### src/rtl/led_panel.sv
// Memory-mapped 8-bit LED port: a 4-byte register window on the CPU bus
// offering direct write, bit-set, bit-clear and bit-toggle, with combinational readback.
module led_panel #(
    parameter logic [15:0] BASE_ADDR = 16'hF200,
    parameter logic [7:0]  RESET_VAL = 8'h00
) (
    input  logic        clock,
    input  logic        reset,
    input  logic [15:0] address,
    input  logic        write_en,
    input  logic [7:0]  data_in,
    output logic [7:0]  data_out,
    output logic        read_hit,
    output logic [7:0]  leds
);

    // The initializer covers the interval before the first reset edge.
    logic [7:0] led_r = RESET_VAL;
    logic [7:0] led_next_s;
    logic       hit_s;

    assign hit_s = (address[15:2] == BASE_ADDR[15:2]);

    // Value the register takes on a write hit, selected by the window offset.
    always_comb begin
        led_next_s = led_r;
        case (address[1:0])
            2'd0:    led_next_s = data_in;
            2'd1:    led_next_s = led_r | data_in;
            2'd2:    led_next_s = led_r & ~data_in;
            2'd3:    led_next_s = led_r ^ data_in;
            default: led_next_s = led_r;
        endcase
    end

    // LED pattern register; reset wins over a same-edge write.
    always_ff @(posedge clock) begin
        if (reset) begin
            led_r <= RESET_VAL;
        end else if (write_en && hit_s) begin
            led_r <= led_next_s;
        end else begin
            led_r <= led_r;
        end
    end

    // Readback depends only on the address; write_en plays no part.
    always_comb begin
        data_out = 8'h00;
        read_hit = 1'b0;
        if (hit_s) begin
            data_out = led_r;
            read_hit = 1'b1;
        end else begin
            data_out = 8'h00;
            read_hit = 1'b0;
        end
    end

    assign leds = led_r;

endmodule

### config.mk
export PLATFORM = asap7
export DESIGN_NAME = led_panel
export DESIGN_NICKNAME = d
export VERILOG_FILES = /design/src/rtl/led_panel.sv
export SDC_FILE = /design/constraint.sdc
export NUM_CORES = 1
export LEC_CHECK = 0
export BUFFER_PORTS_ARGS = -buffer_cell BUFx4_ASAP7_75t_R
export CAP_MARGIN = 40
export CORE_UTILIZATION = 34
export CORNER = BC
export DETAILED_ROUTE_END_ITERATION = 10
export SLEW_MARGIN = 30
export SYNTH_ARGS = -nofsm -noshare
export SYNTH_HDL_FRONTEND = slang
export SYNTH_SLANG_ARGS = --single-unit
### constraint.sdc
# times in ps, capacitances in fF
create_clock -name clock -period 290 [get_ports clock]
set_input_delay 58 -clock clock [delete_from_list [all_inputs] [get_ports clock]]
set_output_delay 58 -clock clock [all_outputs]
set_load 3 [all_outputs]
## Word-level counts from Yosys, hierarchy flattened

Index checks and enable logic that the tools add are counted.

| cells by class | value |
|---|---|
| muxes and demuxes | 3 |
| bitwise operators | 4 |
| equality and inequality tests | 4 |
| reductions and logical operators | 2 |

Operator list:

| operator | count |
|---|---|
| 8-bit one-hot mux with 4 select lines | 1 |
| 14-bit == test (second input constant) | 1 |
| 8-bit bitwise AND | 1 |
| 8-bit two-way mux | 1 |
| 8-bit inverter | 1 |
| 8-bit bitwise OR | 1 |
| 8-bit XOR | 1 |
| 2-bit == test (second input constant) | 2 |
| 2-bit by 1-bit == test with 1-bit output (second input constant) | 1 |
| 2-bit logical NOT | 1 |
| 1-bit logical AND | 1 |
| 1-bit two-way mux | 1 |

| word-level totals | value |
|---|---|
| register bits | 8 |
| input bits | 27 |
| output and inout bits | 17 |
| logic and storage cells | 14 |

## Depth between registers and ports, before layout

Gate-level depths: netlist of the first run.

| depth | value |
|---|---|
| depth in word-level cells | 3 |
| gate-level depth with buffers | 6 |
| gate-level depth less buffers | 4 |

## Worst setup path before layout of the first run

No wires, ideal clock.

| timing path | value |
|---|---|
| path type | in2out |
| from | input port address[15] |
| to | output port data_out[0] |
| required time | 232.0 ps |
| path buffers | 2 |
| arrival | 170.1 ps |
| stages on the path | 6 |
| slack | 61.9 ps |
| cell sequence | INVx1 OR4x1 BUFx2 OR3x1 BUFx3 NOR2x1 |

| between the ends | value |
|---|---|
| cells in the longest elaborated chain, start to end | 2 |

RTL lines:

| item | line | text |
|---|---|---|
| start, declared | 9 | `input logic [15:0] address,` |
| 14-bit == test | 22 | `assign hit_s = (address[15:2] == BASE_ADDR[15:2]);` |
| 8-bit two-way mux | 51 | `if (hit_s) begin` |
| end, declared | 12 | `output logic [7:0] data_out,` |

No other way between the ends.

## Worst setup path in the final report of the first run

| timing path | value |
|---|---|
| from | input port address[6] |
| to | output port data_out[6] |

The elaborated chain is that of the path after synthesis.

==> summary.md, run 1 <==
| Metric | Value |
|---|---|
| Run status | complete, no violations |
| Worst setup path category | input port to output port |
| Sw frac | 31.3% |
| Count of final hold-check violations | 0 |
| Max Fanout on Critical Path | 9 |
| Post-layout minimum cycle time | 275 ps |
| Cell count along the critical path | 6 |
| Height of the die | 8.61 um |
| Area used by multi-input combinational logic | 10.5 um2 |
| Maximum operating frequency | 3.63 GHz |
| Detailed-routing wirelength on M2 | 149 um |
| Arithmetic-cell share of the synthesized area counting full adders, half adders and majority gates | 0% |
| CTS H-tree lvls | 1 |
| Worst max-slew margin expressed relative to the limit | 72.8% |
| Slowest stage cell on the critical path | OR3x1 |
| First-pass GRT wire length | 653 um |
| Count of buffers from port buffering | 43 |
| Remaining antenna violation count after routing | 0 |
| Via density per instance | 6.70 |
| Post-layout net count | 204 |
| Commonest cells in the synthesized netlist | 27 x OR4x1, 26 x AND4x1, 20 x INVx1 |
| Routed wire length | 408 um |
| Count of buffering cells on the critical path with inverters included | 2 |
| Area occupied by registers | 2.33 um2 |
| Final total power | 0.000102 W |
| Number of antenna repair diodes | 0 |
| Final worst slack | 14.7 ps |
| Power per Cell Area | 5140 mW/mm2 |
| Unrepaired setup endpoints after global routing | no |
| Post-detailed-route wirelength per cell | 1.83 um |
| Gate family responsible for the most delay along the worst path | simple AND/OR/NAND/NOR gates |
| Top Usage Layer GRT | M3 |
| Final standard cell area without fillers | 19.9 um2 |
| Portion of total power attributed to sequential cells | 40.7% |
| Path depth of the worst reg2reg path | 3 |
| Synthesized netlist cell count | 141 |
| Fraction of final layout cells sized beyond drive strength 1 | 32.6% |
| Max_cap viols | 0 |
| Number of global-route vias before repair | 1433 |
| Clock tree from TritonCTS | done |
| Post-synthesis share of cell area spent on xor and xnor gates | 0% |
| WP data required | 232 ps |
| Startpoint of the most critical register-to-register path | leds[5] |
| Post-detailed-route DRC marker count | 0 |
| Fraction of the mapped netlist area in simple logic gates | 58.6% |
| M4 wirelength from detailed routing | 43 um |
| Relative contribution of combinational cells to total power | 29.9% |
| Seq cells post-synth | 8 |
| Final setup violation count | 0 |
| Area after DPL | 19.7 um2 |
| Sum of overflow across all layers after global routing | 0 |
| Largest area contributor in the synthesized netlist | OR4x1 |
| Area added between synthesis and finish | 33.9% |
| Data arrival time of the critical path | 217 ps |
| Vias after detailed routing | 1494 |
| Dominant cell by count in the synthesized netlist | OR4x1 |
| Router iterations before antenna repair | 4 |
| Dominant cells by area after synthesis | OR4x1 19%, AND4x1 18%, DFFHQNx1 16% |
| Instance count along the most critical hold path | 4 |
| Worst IR drop on VDD | 0.000970 V |
| Cell row count | 24 |
| Warnings from Yosys | 1 |
| Worst Setup SP | address[6] |
| Max reg flops | 8 |
| M2 demand-to-capacity share in global routing | 13.6% |
| Worst r2r dst | leds[5] |
| Root Buffer Master | BUFx2 |
| Die footprint | 74.2 um2 |
| Complex-gate fraction of the synthesized area | 11.8% |
| Switching component of the power | 0.0000320 W |
| Combined area of all synthesized cells | 14.9 um2 |
| Maximum number of pins on one net before global-route repair | 26 |
| Sequential element share of the synthesized area | 15.7% |
| Type of element launching the critical path | input port |
| Reported leakage power | 12.3 nW |
| Avg Synthesized Cell Area | 0.105 um2 |
| Clock Skew | 0 ps |
| Number of clock sinks seen by CTS | 8 |
| Chain of cells forming the critical path | BUFx4 > OR4x1 > OR3x1 > OR3x1 > NOR2x1 > BUFx4 |
| Post-synth ARST share | 0% |
| Largest incremental delay on the critical path | 49 ps |
| Main combinational cell family by area after synthesis | simple AND/OR/NAND/NOR gates |
| Routability congestion estimate from global placement | 0.482 |
| Overall global routing resource usage | 6.76% |
| Library cells used by synthesis | 14 |
| Post-cts repair resize count | 0 |
| M4 track utilization from global routing | 2.85% |
| Boundary Pins | 44 |
| Routed length on M3 | 200 um |
| Classification of the worst-slack hold path | input port to flip-flop |
| Count of final max-slew check failures | 0 |
| Final setup TNS | 0 ps |
| Die boundary width | 8.61 um |
| Main synth FF type | DFFHQNx1 |
| Post-DP HPWL | 296 um |
| Worst-path clk slew | 13 ps |
| Minimum setup slack after placement | 15.6 ps |
| Yosys top cell area share | 18.5% |
| Nature of the critical path endpoint | output port |
| Slack of the worst reg-to-reg path | 166 ps |
| Hold slack final | 76.9 ps |
| Final period utilization | 94.9% |
| Post-CTS Setup Repair Bufs | 0 |
| Post-CTS Hold Buffers | 0 |
| Layout filler cell count | 244 |
| Timing endpoint of the critical path | data_out[6] |
| Latest clock arrival within the worst-skew pair | 28 ps |
| Internal Power | 0.0000703 W |
| Buffer depth of the longest clock path | 2 |
| Slew @ Worst Pin | 86.9 ps |
| Fraction of power consumed by the clock network | 29.4% |
| Starting Density | 35.1% |
| Num CTS Buffers | 3 |
| M3 Resource Use GR | 13.9% |
| Net count after synthesis | 168 |
| Core Area | 42.3 um2 |
| Drt initial violations | 22 |
## cell families after synthesis
| kind of cell | after synthesis |
|---|---|
| buffers and inverters | 35 |
| AO/OA/AOI/OAI | 8 |
| flip-flops | 8 |
| AND/OR/NAND/NOR | 90 |
## layer usage
layer | vias up | part of all wire, %
M1 | 590 | -
M2 | 778 | 37
M3 | 104 | 49
M4 | 22 | 11
M5 | 0 | 3.7
M6 | 0 | 0
M7 | - | 0
## worst min path at each step
stage	slack, ps	end	start
2_1_floorplan	75	leds[0]	leds[0]
3_3_place_gp	77	leds[6]	leds[6]
3_5_place_dp	77	leds[4]	leds[4]
4_1_cts	76	leds[0]	data_in[0]
5_1_grt	77	leds[0]	data_in[0]
6_report	77	leds[0]	data_in[0]
## worst register-to-register path: stages (launching register included)
cell      delay (ps)
DFFHQNx1          53
AND4x1            28
AND4x1            24
OR4x1             14
## final cells by class
cell class	instances	area share [%]
clock buffer	3	1.10
sequential	8	11.7
timing repair buffer	45	22.9
inverter	21	4.69
multi-input combinational	98	52.6
tap	48	7.03
## per-stage QoR
step / util, % / instances
6_report: 47.0 / 223
3_5_place_dp: 46.5 / 220
3_3_place_gp: 46.5 / 220
4_1_cts: 47.0 / 223
5_1_grt: 47.0 / 223
2_1_floorplan: - / 141
## layout by cell type, fill, tap and decap left out
cell type and count:
BUFx4 43, DFFHQNx1 8, NAND2x1 9, OA31x2 8, AND4x1 26, INVx2 1, NOR3x1 1, NOR2x1 16
BUFx2 3, OR4x1 27, BUFx3 2, INVx1 20, OR3x1 3, AND3x1 8
## power groups by stage
stage / registers (W) / logic, W / clock network (W)
5_1_grt: 0.0000416 / 0.0000318 / 0.0000318
2_1_floorplan: 0.0000430 / 0.0000161 / 0
4_1_cts: 0.0000416 / 0.0000305 / 0.0000303
6_report: 0.0000416 / 0.0000306 / 0.0000301
3_3_place_gp: 0.0000430 / 0.0000302 / 0
3_5_place_dp: 0.0000430 / 0.0000305 / 0
Power figures use the tool's default switching activity.
==> run 2, diff against run 1 <==
ABC_AREA = 1   (was unset)
BUFFER_PORTS_ARGS = -buffer_cell BUFx2_ASAP7_75t_R   (was -buffer_cell BUFx4_ASAP7_75t_R)
==> run 2 against run 1 <==
Compared with the run above: sequential power about the same; clock skew unchanged; sequential share of layout area increased by 1.7 points; critical path depth up 2; fmax up 17%; final area is 13% lower; combinational power shrank 4%; global-route usage shrank 1.2 points.
==> summary.md, run 2 <==
| Metric | Value |
|---|---|
| Sequential element share of the synthesized area | 17.3% (+1.6 points) |
| Worst r2r dst | leds[0] |
| CTS H-tree lvls | 1 (unchanged) |
| Maximum operating frequency | 4.27 GHz (+17%) |
| Startpoint of the most critical register-to-register path | leds[0] |
| Routability congestion estimate from global placement | 0.496 (+3.0%) |
| Number of antenna repair diodes | 0 (unchanged) |
| Run status | complete, no violations |
| Main synth FF type | DFFHQNx1 |
| Chain of cells forming the critical path | BUFx2 > INVx2 > NOR2x1 > NAND2x1 > NOR2x2 > NAND2x2 > NOR2x1 > BUFx2 |
| Net count after synthesis | 146 (-13%) |
| Post-layout net count | 189 (-7.4%) |
| Count of buffers from port buffering | 43 (unchanged) |
| Max reg flops | 8 (unchanged) |
| Layout filler cell count | 223 (-8.6%) |
| Largest area contributor in the synthesized netlist | DFFHQNx1 |
| Cell row count | 23 (-4.2%) |
| Vias after detailed routing | 1068 (-29%) |
| Minimum setup slack after placement | 54.3 ps (+38.7 ps) |
| Clock tree from TritonCTS | done |
| Maximum number of pins on one net before global-route repair | 17 (-35%) |
| Combined area of all synthesized cells | 13.5 um2 (-9.4%) |
| Post-CTS Hold Buffers | 0 (unchanged) |
| Dominant cell by count in the synthesized netlist | INVx1 |
| Die footprint | 68.8 um2 (-7.3%) |
| Commonest cells in the synthesized netlist | 21 x INVx1, 20 x NOR2x1, 16 x OAI21x1 |
| Type of element launching the critical path | input port |
| Area occupied by registers | 2.33 um2 (unchanged) |
| Post-detailed-route DRC marker count | 0 (unchanged) |
| Starting Density | 34.6% (-0.49 points) |
| Router iterations before antenna repair | 2 (-2) |
| Largest incremental delay on the critical path | 33 ps (-16 ps) |
| Count of final hold-check violations | 0 (unchanged) |
| WP data required | 232 ps (about the same) |
| Avg Synthesized Cell Area | 0.113 um2 (+7.3%) |
| Warnings from Yosys | 1 (unchanged) |
| Post-layout minimum cycle time | 234 ps (-40.8 ps) |
| Core Area | 38.9 um2 (-8.1%) |
| Library cells used by synthesis | 19 (+5) |
| Latest clock arrival within the worst-skew pair | 28 ps (about the same) |
| Count of buffering cells on the critical path with inverters included | 3 (+1) |
| Synthesized netlist cell count | 119 (-16%) |
| Classification of the worst-slack hold path | input port to flip-flop |
| Placed Cells | 203 (-7.7%) |
| Fraction of final layout cells sized beyond drive strength 1 | 41.9% (+9.3 points) |
| Worst setup path category | input port to output port |
| Commonest cells after routing, fill and taps aside | 46 x BUFx2, 21 x INVx1, 20 x NOR2x1 |
| Worst max-slew margin expressed relative to the limit | 76.3% (+3.5 points) |
| Root Buffer Master | BUFx2 |
| Final period utilization | 80.8% (-14 points) |
| Slack of the worst reg-to-reg path | 170 ps (+4 ps) |
| Post-synth ARST share | 0% (unchanged) |
| Number of clock sinks seen by CTS | 8 (unchanged) |
| Count of final max-slew check failures | 0 (unchanged) |
| Buffer depth of the longest clock path | 2 (unchanged) |
| Routed wire length | 286 um (-30%) |
| Worst-path clk slew | 13 ps (about the same) |
| Slowest stage cell on the critical path | NAND2x2 |
| Number of global-route vias before repair | 1172 (-18%) |
| Overall global routing resource usage | 5.59% (-1.2 points) |
| Height of the die | 8.29 um (-3.7%) |
| Max_cap viols | 0 (unchanged) |
| Num CTS Buffers | 3 (unchanged) |
| Final setup violation count | 0 (unchanged) |
| Instance count along the most critical hold path | 2 (-2) |
| Sum of overflow across all layers after global routing | 0 (unchanged) |
| Clock Skew | 0 ps (unchanged) |
| Final Non-Filler Cells | 206 (-7.6%) |
| Die boundary width | 8.29 um (-3.7%) |
| Final total power | 0.000100 W (-2.1%) |
| Data arrival time of the critical path | 176 ps (-41 ps) |
| Nature of the critical path endpoint | output port |
| Area added between synthesis and finish | 29.1% |
| Boundary Pins | 44 (unchanged) |
| Final worst slack | 55.5 ps (+40.8 ps) |
| First-pass GRT wire length | 485 um (-26%) |
| Post-DP HPWL | 234 um (-21%) |
| Source of the worst hold timing path | reset |
| Post-cts repair resize count | 0 (unchanged) |
| End point of the worst hold path | leds[1] |
| Gate family responsible for the most delay along the worst path | simple AND/OR/NAND/NOR gates |
| Final setup TNS | 0 ps (unchanged) |
| Remaining antenna violation count after routing | 0 (unchanged) |
| Drt initial violations | 14 (-36%) |
| Yosys top cell area share | 17.3% (-1.2 points) |
| Path depth of the worst reg2reg path | 5 (+2) |
| Utilization after layout | 44.7% (-2.3 points) |
| Worst IR drop on VDD | 0.00139 V (+44%) |
| Seq cells post-synth | 8 (unchanged) |
| Reported leakage power | 9.81 nW (-20%) |
| Max Fanout on Critical Path | 16 (+7) |
| Power per Cell Area | 5760 mW/mm2 (+12%) |
| Most common library cell in the layout ignoring fill and taps | BUFx2 |
| Post-CTS Setup Repair Bufs | 0 (unchanged) |
| Post-detailed-route wirelength per cell | 1.39 um (-24%) |
| Dominant cells by area after synthesis | DFFHQNx1 17%, OAI21x1 14%, NOR2x1 13% |
| Area used by multi-input combinational logic | 9.24 um2 (-12%) |
| Via density per instance | 5.18 (-23%) |
| Unrepaired setup endpoints after global routing | no |
| Slew @ Worst Pin | 75.8 ps (-11.1 ps) |
## run 2: cell count changes in the layout (fill, tap and decap cells not counted), sizes merged, moves of 9 or more
| cell | change |
|---|---|
| AND4 | -26 |
| OAI21 | +16 |
| NOR2 | +9 |
| OR4 | -27 |
| NAND3 | +9 |
## run 2: power breakdown
| part | total, W | switching (W) | leakage, nW | internal, W |
|---|---|---|---|---|
| clock network | 0.0000291 | 0.0000152 | 0.130 | 0.0000139 |
| registers | 0.0000417 | 0.00000000105 | 1.32 | 0.0000417 |
| logic | 0.0000295 | 0.0000173 | 8.36 | 0.0000121 |
| total | 0.000100 | 0.0000325 | 9.81 | 0.0000677 |
## run 2: metrics by stage
stage               hold slack (ps)  instance area, um2
finish                         46.6                17.4
global route                   46.2                17.4
CTS                            46.2                17.4
detailed placement             56.6                17.2
global placement               55.5                17.2
floorplan                      63.2                13.5
## run 2: how the worst max path moves through the flow
stage	depth (start not counted)	end	startpoint	slack (ps)
global placement	8	data_out[4]	address[14]	56
detailed placement	8	data_out[4]	address[14]	54
floorplan	6	data_out[0]	address[10]	89
global route	8	data_out[4]	address[14]	50
finish	8	data_out[4]	address[14]	56
CTS	8	data_out[4]	address[14]	54
## run 2: kinds of logic after synthesis
logic type / share of synthesized area [%]
AO/OA/AOI/OAI: 26.8
flip-flops: 17.3
AND/OR/NAND/NOR: 41.8
buffers and inverters: 14.1
## run 2: layer usage
metal  GRT usage [%]  vias to the layer above  routed length, um
M1                 -                      450                  -
M3              10.8                       53                126
M5              4.61                        0                 34
M4              1.65                       28                 18
M7                 0                        -                  0
M2              10.6                      537                106
M6                 0                        0                  0
## run 2: final cells by class
cell class                 count  area share [%]
sequential                     8            13.4
inverter                      24            6.45
multi-input combinational     82            53.1
timing repair buffer          43            18.0
clock buffer                   3            1.26
tap                           46            7.71
==> run 3, diff against run 2 <==
clock period = 240 ps   (was 290 ps; I/O delays follow)
==> run 3 against run 2 <==
Compared with the run above: sequential cell count unchanged; final area rose by 0.50%; total power rose by 21%; register-to-register slack got worse by 50 ps; highest routed layer unchanged.
==> summary.md, run 3 (same netlist as run 2, synthesis figures left out) <==
| Metric | Value |
|---|---|
| Top routing layer used | M5 |
| Max Fanout on Critical Path | 16 (unchanged) |
| First-pass GRT wire length | 491 um (+1.2%) |
| Post-detailed-route DRC marker count | 0 (unchanged) |
| Die boundary width | 8.29 um (unchanged) |
| Overall global routing resource usage | 5.72% (+0.13 points) |
| Core Area | 38.9 um2 (unchanged) |
| Buffer depth of the longest clock path | 2 (unchanged) |
| Fraction of final layout cells sized beyond drive strength 1 | 42.2% (+0.36 points) |
| Final period utilization | 89.6% |
| Worst max-slew margin expressed relative to the limit | 76.6% (+0.26 points) |
| Source of the worst hold timing path | reset |
| CTS H-tree lvls | 1 (unchanged) |
| Worst setup path category | input port to output port |
| Final setup TNS | 0 ps (unchanged) |
| End point of the worst hold path | leds[1] |
| Maximum number of pins on one net before global-route repair | 17 (unchanged) |
| Worst Setup SP | address[14] |
| Unrepaired setup endpoints after global routing | no |
| Instance count along the most critical hold path | 2 (unchanged) |
| Largest incremental delay on the critical path | 32 ps (about the same) |
| Run status | complete, no violations |
| Final setup violation count | 0 (unchanged) |
| WP data required | 192 ps (-40 ps) |
| Slew @ Worst Pin | 75.0 ps (-0.843 ps) |
| Most common library cell in the layout ignoring fill and taps | BUFx2 |
| Post-layout net count | 190 (+0.53%) |
| Via density per instance | 5.36 (+3.4%) |
| Commonest cells after routing, fill and taps aside | 46 x BUFx2, 21 x INVx1, 20 x NOR2x1 |
| Remaining antenna violation count after routing | 0 (unchanged) |
| Reported leakage power | 9.91 nW (+1.1%) |
| Slack of the worst reg-to-reg path | 119 ps (-50 ps) |
| Worst IR drop on VDD | 0.00158 V (+13%) |
| Count of final max-slew check failures | 0 (unchanged) |
| Post-CTS Hold Buffers | 0 (unchanged) |
| Vias after detailed routing | 1110 (+3.9%) |
| Max_cap viols | 0 (unchanged) |
| Sum of overflow across all layers after global routing | 0 (unchanged) |
| Path depth of the worst reg2reg path | 5 (unchanged) |
| Cell row count | 23 (unchanged) |
| M4 wirelength from detailed routing | 32 um (+78%) |
| Starting Density | 34.6% (unchanged) |
| Worst-path clk slew | 12 ps (about the same) |
| Worst r2r dst | leds[0] |
| Number of clock sinks seen by CTS | 8 (unchanged) |
| Chain of cells forming the critical path | BUFx2 > INVx2 > NOR2x1 > NAND2x1 > NOR2x2 > NAND2x2 > NOR2x1 > BUFx2 |
| Nature of the critical path endpoint | output port |
| Power per Cell Area | 6920 mW/mm2 (+20%) |
| Detailed-routing wirelength on M2 | 97 um (-8.5%) |
| Height of the die | 8.29 um (unchanged) |
| Drt initial violations | 15 (+1) |
| Final Non-Filler Cells | 207 (+0.49%) |
| Router iterations before antenna repair | 2 (unchanged) |
| Count of final hold-check violations | 0 (unchanged) |
| Data arrival time of the critical path | 167 ps (-9 ps) |
| Hold slack final | 37.5 ps (-9.15 ps) |
| Max reg flops | 8 (unchanged) |
| Maximum operating frequency | 4.65 GHz |
| Clock Skew | 0 ps (unchanged) |
| Final total power | 0.000121 W (+21%) |
| Startpoint of the most critical register-to-register path | leds[0] |
| Post-DP HPWL | 243 um (+3.9%) |
| Clock tree from TritonCTS | done |
| Number of antenna repair diodes | 0 (unchanged) |
| Area after DPL | 17.3 um2 (+0.51%) |
| Routability congestion estimate from global placement | 0.490 (-1.1%) |
| Root Buffer Master | BUFx2 |
| Type of element launching the critical path | input port |
| Number of global-route vias before repair | 1163 (-0.77%) |
| Routed wire length | 296 um (+3.5%) |
| Count of buffers from port buffering | 43 (unchanged) |
| Post-layout minimum cycle time | 215 ps |
| Routed length on M3 | 136 um (+7.9%) |
| Post-cts repair resize count | 0 (unchanged) |
| Area added between synthesis and finish | 29.8% |
| Placed Cells | 204 (+0.49%) |
| Latest clock arrival within the worst-skew pair | 28 ps (about the same) |
| Final standard cell area without fillers | 17.5 um2 (+0.50%) |
| Die footprint | 68.8 um2 (unchanged) |
| Classification of the worst-slack hold path | input port to flip-flop |
| Slowest stage cell on the critical path | NAND2x2 |
| Num CTS Buffers | 3 (unchanged) |
| Post-detailed-route wirelength per cell | 1.43 um (+3.0%) |
| Post-CTS Setup Repair Bufs | 0 (unchanged) |
| Boundary Pins | 44 (unchanged) |
==> run 3: final cells by class <==
cell class | instances | area [um2]
sequential | 8 | 2.33
timing repair buffer | 44 | 3.22
clock buffer | 3 | 0.219
fill | 208 | 21.4
inverter | 24 | 1.12
tap | 46 | 1.34
multi-input combinational | 82 | 9.24
==> run 3: critical path, delay by kind of cell <==
kind / cells / cell delay (ps)
buffers and inverters: 3 / 39
AND/OR/NAND/NOR: 5 / 76
==> run 3: worst max-delay path by stage <==
stage,to,slack (ps),cells past startpoint
final,data_out[3],25,8
after global routing,data_out[1],19,8
after CTS,data_out[4],25,8
after detailed placement,data_out[4],25,8
after global placement,data_out[4],26,8
after floorplan,data_out[0],59,6
==> run 3: metrics by stage <==
stage / utilization [%] / setup WS, ps
6_report: 44.9 / 25.0
5_1_grt: 44.9 / 19.1
4_1_cts: 44.9 / 25.1
3_5_place_dp: 44.4 / 25.3
3_3_place_gp: 44.4 / 26.0
2_1_floorplan: - / 58.8
==> run 3: routing by layer <==
metal / vias up / track usage (%)
M1: 452 / -
M2: 561 / 10.1
M4: 26 / 2.26
M7: - / 0
M6: 0 / 0
M5: 0 / 4.04
M3: 71 / 11.7
==> run 3: power by group <==
group          total (W)   switching, W  internal (W)
clock network  0.0000348      0.0000180     0.0000168
logic          0.0000359      0.0000212     0.0000147
registers      0.0000503  0.00000000128     0.0000503
